## src/rtl/cr_phase_timer_if.sv

```systemverilog
// Bus between the country-road light controller and its phase timer.
// The controller drives the LED code and raw sensor; the timer returns the grant request, expiry pulse and countdown.
interface cr_phase_timer_if #(
    parameter int CNT_W = 8
);
    // CR_Ena is a level request that holds until the controller answers by showing green;
    // time_out is a one-cycle strobe and has no acknowledge.
    logic             car_sense;
    logic [2:0]       CR_LED;
    logic             CR_Ena;
    logic             time_out;
    logic [CNT_W-1:0] remaining;

    modport master (
        output car_sense,
        output CR_LED,
        input  CR_Ena,
        input  time_out,
        input  remaining
    );

    modport slave (
        input  car_sense,
        input  CR_LED,
        output CR_Ena,
        output time_out,
        output remaining
    );
endinterface

```

## src/rtl/cr_phase_timer.sv

```systemverilog
// Phase timer for the country-road light controller: follows the LED code, counts each phase down
// in prescaled ticks, pulses time_out on expiry and raises a registered grant request for waiting cars.
module cr_phase_timer #(
    parameter int TICK_DIV     = 50_000_000,
    parameter int GREEN_TIME   = 10,
    parameter int YELLOW_TIME  = 3,
    parameter int MIN_RED_TIME = 20,
    parameter int CNT_W        = 8
) (
    input  logic               clk,
    input  logic               rst_n,
    cr_phase_timer_if.slave    bus,
    output logic [1:0]         o_dbg_phase
);

    localparam int PW = (TICK_DIV > 1) ? $clog2(TICK_DIV) : 1;

    typedef enum logic [1:0] {
        PH_RED    = 2'd0,
        PH_GREEN  = 2'd1,
        PH_YELLOW = 2'd2
    } phase_t;

    phase_t           r_ph;
    phase_t           w_dec;
    phase_t           w_ph_nxt;
    logic             w_load;
    logic [CNT_W-1:0] w_load_time;
    logic             w_tick;

    logic [PW-1:0]    r_presc;
    logic [CNT_W-1:0] r_rem;
    logic             r_sync1;
    logic             r_sync2;
    logic             r_req;
    logic             r_ena;
    logic             r_to;

    // Unknown LED codes fall back to RED so a glitching controller never extends green.
    always_comb begin
        w_dec       = PH_RED;
        w_load_time = CNT_W'(MIN_RED_TIME);
        case (bus.CR_LED)
            3'b100:  w_dec = PH_GREEN;
            3'b010:  w_dec = PH_YELLOW;
            default: w_dec = PH_RED;
        endcase
        case (w_dec)
            PH_GREEN:  w_load_time = CNT_W'(GREEN_TIME);
            PH_YELLOW: w_load_time = CNT_W'(YELLOW_TIME);
            default:   w_load_time = CNT_W'(MIN_RED_TIME);
        endcase
        w_load   = (w_dec != r_ph);
        w_ph_nxt = r_ph;
        if (w_load) begin
            w_ph_nxt = w_dec;
        end
    end

    always_ff @(posedge clk or negedge rst_n) begin
        if (!rst_n) begin
            r_ph <= PH_RED;
        end else begin
            r_ph <= w_ph_nxt;
        end
    end

    assign w_tick = (r_presc == PW'(TICK_DIV - 1));

    // A phase load restarts the prescaler so every phase gets whole ticks.
    always_ff @(posedge clk or negedge rst_n) begin
        if (!rst_n) begin
            r_presc <= '0;
            r_rem   <= CNT_W'(MIN_RED_TIME);
        end else if (w_load) begin
            r_presc <= '0;
            r_rem   <= w_load_time;
        end else begin
            if (w_tick) begin
                r_presc <= '0;
            end else begin
                r_presc <= r_presc + PW'(1);
            end
            if (w_tick && (r_rem != '0)) begin
                r_rem <= r_rem - CNT_W'(1);
            end
        end
    end

    always_ff @(posedge clk or negedge rst_n) begin
        if (!rst_n) begin
            r_sync1 <= 1'b0;
            r_sync2 <= 1'b0;
        end else begin
            r_sync1 <= bus.car_sense;
            r_sync2 <= r_sync1;
        end
    end

    // Entering green serves the waiting car, so the clear beats a same-edge sensor set.
    always_ff @(posedge clk or negedge rst_n) begin
        if (!rst_n) begin
            r_req <= 1'b0;
        end else if (w_load && (w_dec == PH_GREEN)) begin
            r_req <= 1'b0;
        end else if (r_sync2 && (r_ph != PH_GREEN)) begin
            r_req <= 1'b1;
        end
    end

    always_ff @(posedge clk or negedge rst_n) begin
        if (!rst_n) begin
            r_to  <= 1'b0;
            r_ena <= 1'b0;
        end else begin
            r_to  <= (r_ph != PH_RED) && w_tick && (r_rem == CNT_W'(1));
            r_ena <= (r_ph == PH_RED) && (r_rem == '0) && r_req && !w_load;
        end
    end

    assign bus.CR_Ena    = r_ena;
    assign bus.time_out  = r_to;
    assign bus.remaining = r_rem;
    assign o_dbg_phase   = r_ph;

endmodule
```

## src/flat_wrapper.sv

```systemverilog
// flat-port wrapper written by rule: the top's interface ports become plain ports
module cr_phase_timer_flat 
#(
    parameter int TICK_DIV     = 50_000_000,
    parameter int GREEN_TIME   = 10,
    parameter int YELLOW_TIME  = 3,
    parameter int MIN_RED_TIME = 20,
    parameter int CNT_W        = 8
)
  (clk, rst_n, o_dbg_phase, bus_car_sense, bus_CR_LED, bus_CR_Ena, bus_time_out, bus_remaining);
  cr_phase_timer_if #(.CNT_W(CNT_W)) bus_i ();
  input  logic clk;
  input  logic rst_n;
  output logic [1:0] o_dbg_phase;
  input wire logic [$bits(bus_i.car_sense)-1:0] bus_car_sense;
  input wire logic [$bits(bus_i.CR_LED)-1:0] bus_CR_LED;
  output wire logic [$bits(bus_i.CR_Ena)-1:0] bus_CR_Ena;
  output wire logic [$bits(bus_i.time_out)-1:0] bus_time_out;
  output wire logic [$bits(bus_i.remaining)-1:0] bus_remaining;
  assign bus_i.car_sense = bus_car_sense;
  assign bus_i.CR_LED = bus_CR_LED;
  assign bus_CR_Ena = bus_i.CR_Ena;
  assign bus_time_out = bus_i.time_out;
  assign bus_remaining = bus_i.remaining;
  cr_phase_timer #(.TICK_DIV(TICK_DIV), .GREEN_TIME(GREEN_TIME), .YELLOW_TIME(YELLOW_TIME), .MIN_RED_TIME(MIN_RED_TIME), .CNT_W(CNT_W)) u_core (.clk(clk), .rst_n(rst_n), .bus(bus_i), .o_dbg_phase(o_dbg_phase));
endmodule
```

## config.mk

```make
export PLATFORM = asap7
export DESIGN_NAME = cr_phase_timer_flat
export DESIGN_NICKNAME = d
export VERILOG_FILES = /design/src/rtl/cr_phase_timer_if.sv /design/src/rtl/cr_phase_timer.sv /design/src/flat_wrapper.sv
export SDC_FILE = /design/constraint.sdc
export NUM_CORES = 1
export LEC_CHECK = 0
export BUFFER_PORTS_ARGS = -buffer_cell BUFx3_ASAP7_75t_R
export CAP_MARGIN = 10
export CELL_PAD_IN_SITES_DETAIL_PLACEMENT = 2
export CELL_PAD_IN_SITES_GLOBAL_PLACEMENT = 2
export CORE_AREA = 3 3 13.4 13.6
export CORNER = TC
export CTS_CLUSTER_SIZE = 14
export DETAILED_ROUTE_END_ITERATION = 10
export DIE_AREA = 0 0 16.4 16.6
export GPL_ROUTABILITY_DRIVEN = 0
export GPL_TIMING_DRIVEN = 0
export PLACE_DENSITY_LB_ADDON = 0.1
export SYNTH_ARGS = -nofsm -noshare
export SYNTH_HDL_FRONTEND = slang
export SYNTH_SLANG_ARGS = --single-unit
```

## constraint.sdc

```tcl
# times in ps, capacitances in fF
create_clock -name clk -period 350 [get_ports clk]
set_input_delay 35 -clock clk [delete_from_list [all_inputs] [get_ports clk]]
set_output_delay 35 -clock clk [all_outputs]
set_load 1 [all_outputs]
```

Word level (Yosys, flattened, before mapping) --
Index checks and enable logic that the tools add are counted.
Storage, ports and cells: register bits after elaboration 41, input bits 6, output and inout bits 12, word-level logic and storage cells 41
Cells by class: add/subtract/negate cells 2, eq/ne operators 8, muxes and demuxes 8, reduce and logical (&&, ||, !) cells 15
Operators with widths (number):
- two-way mux 26 bit | 2
- adder 26 x 1 -> 26 bit, second input constant | 1
- equality test 26 bit, second input constant | 1
- two-way mux 8 bit | 2
- one-hot mux 5 bit (2 select lines) | 1
- equality test 8 x 1 -> 1 bit, second input constant | 1
- logical AND 1 bit | 8
- zero test 8 bit | 1
- nonzero test 8 bit | 1
- subtractor 8 x 1 -> 8 bit, second input constant | 1
- nonzero test 2 bit | 3
- one-hot mux 2 bit (2 select lines) | 1
- equality test 3 x 2 -> 1 bit, second input constant | 1
- equality test 3 bit, second input constant | 1
- equality test 2 x 1 -> 1 bit, second input constant | 1
- equality test 2 bit, second input constant | 1
- zero test 2 bit | 1
- two-way mux 1 bit | 2
- inequality test 2 x 1 -> 1 bit, second input constant | 1
- inequality test 2 bit | 1
- zero test 1 bit | 1

Logic depth before layout (Yosys ltp) --
word-level depth 5, mapped depth 8, mapped depth without buffers 5

Worst setup path after synthesis --
Ideal clock, no wire load.
path kind reg-to-reg, start register u_core.r_presc[0], end register u_core.r_rem[0] (netlist: u_core.bus.remaining[0]), setup time 27.6 ps, arrival time 310.2 ps, data required time 322.4 ps, path slack 12.2 ps, cell stages (with the launch flop) 8, path buffers 2, clock period less this slack 337.8 ps, cells stage by stage DFFASRHQNx1 OR5x1 BUFx3 OR3x2 OR5x1 BUFx3 OA33x2 OAI22x1
Between the ends: cells in the longest elaborated chain, start to end 3
RTL lines:
- from (decl) | line cr_phase_timer.sv:31 | logic [PW-1:0] r_presc;
- from (signal assigned) | line cr_phase_timer.sv:82 | r_presc <= r_presc + PW'(1);
- equality test 26 bit | line cr_phase_timer.sv:68 | assign w_tick = (r_presc == PW'(TICK_DIV - 1));
- logical AND 1 bit | line cr_phase_timer.sv:84 | if (w_tick && (r_rem != '0)) begin
- nonzero test 2 bit (no line)
- to (signal assigned) | line cr_phase_timer.sv:74 | r_rem <= CNT_W'(MIN_RED_TIME);
- to (signal assigned) | line cr_phase_timer.sv:77 | r_rem <= w_load_time;
- to (signal assigned) | line cr_phase_timer.sv:85 | r_rem <= r_rem - CNT_W'(1);
- to (decl) | line cr_phase_timer.sv:32 | logic [CNT_W-1:0] r_rem;
Every way passes these cells. A chain may end at the register's enable or synchronous reset.

Final worst setup path --
Same ends and word-level chain as after synthesis.

==> load_flow_metrics.sql <==
INSERT INTO impl_metrics (metric_group, metric, value, unit) VALUES
('sta', 'post-route-period-util', '0.9809', ''),
('routing', 'routed_wl', '784', 'um'),
('worst_setup_path', 'start_kind', 'register', ''),
('sta', 'final_period_minus_worst_setup_slack', '343.3', 'ps'),
('die', 'fp.dieW', '16.40', 'um'),
('logic_synthesis', 'synth_seq_cells', '41', ''),
('placed_design', 'placement.setup.worst_slack', '-8.574', 'ps'),
('hold_path', 'hold_class', 'primary input to register', ''),
('logic_synthesis', 'yosysUniqueCellTypes', '36', ''),
('logic_synthesis', 'post_synth_main_area_contributors', 'DFFASRHQNx1_ASAP7_75t_R 46%, AND3x1_ASAP7_75t_R 5.7%, NAND2x1_ASAP7_75t_R 4.6%, OR4x1_ASAP7_75t_R 4.5%, INVx1_ASAP7_75t_R 3.9%', ''),
('global_route', 'maximum_number_of_pins_on_one_net_before_global_route_repair', '42', ''),
('logic_synthesis', 'async_flop_share', '1.000', ''),
('routing', 'detail_route.vias_per_cell', '6.387', ''),
('worst_setup_path', 'worstPathMaxFanout', '7', ''),
('die', 'die_height', '16.60', 'um'),
('sta', 'finalHoldViolCount', '0', ''),
('sta', 'layout_setup_ws', '6.698', 'ps'),
('global_route', 'via_count_of_the_first_global_routing_pass', '2329', ''),
('sta', 'fmax', '2913', 'MHz'),
('sta', 'maxSlewHeadroom', '0.5866', ''),
('routing', 'detailedRoute.firstPassIterationCount', '2', ''),
('placed_design', 'number_of_port_buffers', '17', ''),
('sta', 'finalSetupViolations', '0', ''),
('worst_setup_path', 'timing.setup.critical_path_class', 'register to register', ''),
('clock_tree', 'cts_inserted_buffers', '5', ''),
('worst_setup_path', 'cp.required', '386', 'ps'),
('finish', 'stdcell_area', '40.68', 'sq um'),
('die', 'die_area', '272.2', 'sq um'),
('sta', 'timing.clock.skew', '5.628', 'ps'),
('placed_design', 'dp_hpwl', '594.5', 'um'),
('logic_synthesis', 'largest_area_contributor_in_the_synthesized_netlist', 'DFFASRHQNx1_ASAP7_75t_R', ''),
('global_route', 'gr-total-overflow', '0', ''),
('clock_tree', 'cts_tree', 'done', ''),
('die', 'rows', '38', ''),
('finish', 'fraction_of_final_layout_cells_sized_beyond_drive_strength_1', '0.2492', ''),
('logic_synthesis', 'ys_warn_count', '1', ''),
('power_and_ir_drop', 'ir_drop', '1.848', 'mV'),
('logic_synthesis', 'yosysSeqAreaShare', '0.4585', ''),
('clock_tree', 'clk_pin_slew', '35', 'ps'),
('worst_setup_path', 'crit_path_end_kind', 'register', ''),
('sta', 'max_slew.worst_pin.slew', '132.3', 'ps'),
('global_route', 'global_route_wire_length_before_repair', '1250', 'um'),
('finish', 'insertedDiodeCount', '0', ''),
('die', 'floorplan.initialDensity', '0.3187', ''),
('sta', 'slew_viol_final', '0', ''),
('finish', 'area_growth', '20.00', '%'),
('outcome', 'outcome', 'finished, final reports clean', ''),
('clock_tree', 'root_cell_of_the_clock_tree', 'BUFx2_ASAP7_75t_R', ''),
('clock_tree', 'cts_sinks', '41', ''),
('logic_synthesis', 'post-synth-top-count-cell', 'DFFASRHQNx1_ASAP7_75t_R', ''),
('logic_synthesis', 'cell_area_after_technology_mapping', '33.90', 'sq um'),
('logic_synthesis', 'syn_avg_cell_area', '0.1430', 'sq um'),
('routing', 'drt-initial-drc-count', '53', ''),
('logic_synthesis', 'yosysTopAreaCellShare', '0.4585', ''),
('routing', 'drcViolationCount', '0', ''),
('routing', 'vias', '2459', ''),
('worst_setup_path', 'critPathArrivalTime', '379', 'ps'),
('logic_synthesis', 'synthCells', '237', ''),
('run', 'drv.max_cap_violation_count', '0', ''),
('power_and_ir_drop', 'powerDensity', '6005', 'nW/um^2'),
('finish', 'nNetsFinal', '315', ''),
('routing', 'final_antenna_net_count', '0', ''),
('finish', 'fin_cells', '385', ''),
('placed_design', 'place_area', '39.35', 'sq um'),
('routing', 'wire_per_inst', '2.036', 'um'),
('die', 'placeableCoreArea', '106.4', 'sq um'),
('global_route', 'global_route.usage.total', '0.03508', ''),
('power_and_ir_drop', 'leakage', '26.96', 'nW'),
('placed_design', 'numPlacedInstances', '370', ''),
('clock_tree', 'htreeDepth', '2', ''),
('die', 'pin_count', '18', ''),
('logic_synthesis', 'synth_flop_cell', 'DFFASRHQNx1_ASAP7_75t_R', ''),
('clock_tree', 'clock_latency', '55', 'ps'),
('logic_synthesis', 'synth_commonest_cells', '41 x DFFASRHQNx1_ASAP7_75t_R, 30 x INVx1_ASAP7_75t_R, 22 x AND3x1_ASAP7_75t_R, 18 x NAND2x1_ASAP7_75t_R', ''),
('clock_tree', 'max-clock-path-buffers', '2', ''),
('finish', 'num-fill-cells', '675', '');
==> cell type report <==
type                    instances  area, sq um  area share
tie cells                      41        1.793     0.04409
flip-flops and latches         41        15.54      0.3821
plain buffers                  11       0.9040     0.02222
multi-input cells             154        16.15      0.3971
inverters                      30        1.312     0.03226
well taps                      76        2.216     0.05448
clock buffers                   7       0.6124     0.01505
repair buffers                 25        2.143     0.05269
==> layer usage <==
metal,wire [um],vias up,part of all wire,track usage
M1,-,935,-,-
M2,348,1423,0.44,0.08257
M3,382,80,0.49,0.06911
M4,35,21,0.045,0.009991
M5,17,0,0.022,0.007601
M6,0,0,0,0
M7,0,-,0,0
==> state kept, by name, indices dropped and copies added, names as in the netlist <==
name                  count
u_core.bus.CR_Ena         1
u_core.bus.remaining      8
u_core.bus.time_out       1
u_core.o_dbg_phase        2
u_core.r_presc           26
u_core.r_req              1
u_core.r_sync1            1
u_core.r_sync2            1
==> cells in the final DEF, fill, tap and decap left out, drive strengths merged, types with 5 or more instances in the layout <==
cell type	count
AND2	12
AND3	23
AND4	6
AO21	5
BUF	43
DFFASRHQN	41
INV	30
NAND2	18
NOR2	7
NOR3	5
OAI21	7
OR2	6
OR3	16
OR4	15
OR5	7
TIEHI	41
==> through the flow <==
stage	util	power (mW)	hold WS, ps	TNS [ps]
global route	0.3824	0.2557	2.638	-0.7615
detailed placement	0.3699	0.1721	39.77	-18.33
global placement	0.3699	0.1714	39.15	-16.63
finish	0.3824	0.2443	7.863	0
CTS	0.3802	0.2465	5.827	0
floorplan	-	0.1524	8.332	0
==> power by group <==
group          switching, mW  leakage, nW  internal [mW]
Clock                 0.0439        0.648         0.0270
Combinational         0.0376         20.2         0.0330
Sequential           0.00728         6.13         0.0955
Total                 0.0888         27.0          0.155
==> worst max-delay path, stage by stage (launching register included) <==
cell	delay, ps
DFFASRHQNx1_ASAP7_75t_R	70
OR5x1_ASAP7_75t_R	51
BUFx3_ASAP7_75t_R	26
OR3x2_ASAP7_75t_R	47
OR5x1_ASAP7_75t_R	47
BUFx3_ASAP7_75t_R	27
OA33x2_ASAP7_75t_R	40
OAI22x1_ASAP7_75t_R	16
==> path summary, 6_finish.rpt <==
kind,cells after the start,to,slack [ps],startpoint
max in group asynchronous,2,u_core.bus.remaining[4]$_DFFE_PN1P_,280,rst_n
max reg2reg,7,u_core.bus.remaining[0]$_DFFE_PN0P_,7,u_core.r_presc[0]$_DFF_PN0_
min reg2reg,1,u_core.r_sync2$_DFF_PN0_,49,u_core.r_sync1$_DFF_PN0_
min in group asynchronous,2,u_core.r_presc[0]$_DFF_PN0_,8,rst_n
min,3,u_core.r_sync1$_DFF_PN0_,8,bus_car_sense
max,7,u_core.bus.remaining[0]$_DFFE_PN0P_,7,u_core.r_presc[0]$_DFF_PN0_
==> logic make-up (layout without fill, tap and decap cells) <==
kind of cell	count (synthesis)	after routing	synth area share
AO/OA/AOI/OAI	30	30	0.1131
XOR/XNOR	5	5	0.02366
buffers and inverters	41	73	0.06366
flip-flops	41	41	0.4585
other	1	41	0.001290
AND/OR/NAND/NOR	119	119	0.3398
==> what timing repair did <==
action	CTS	global route
endpoints found under the hold margin	40	0
setup endpoints to repair	5	2
resized for setup	0	1
setup buffers	3	2
pin swaps	0	1
hold buffers	3	0
Power figures use the tool's default switching activity.
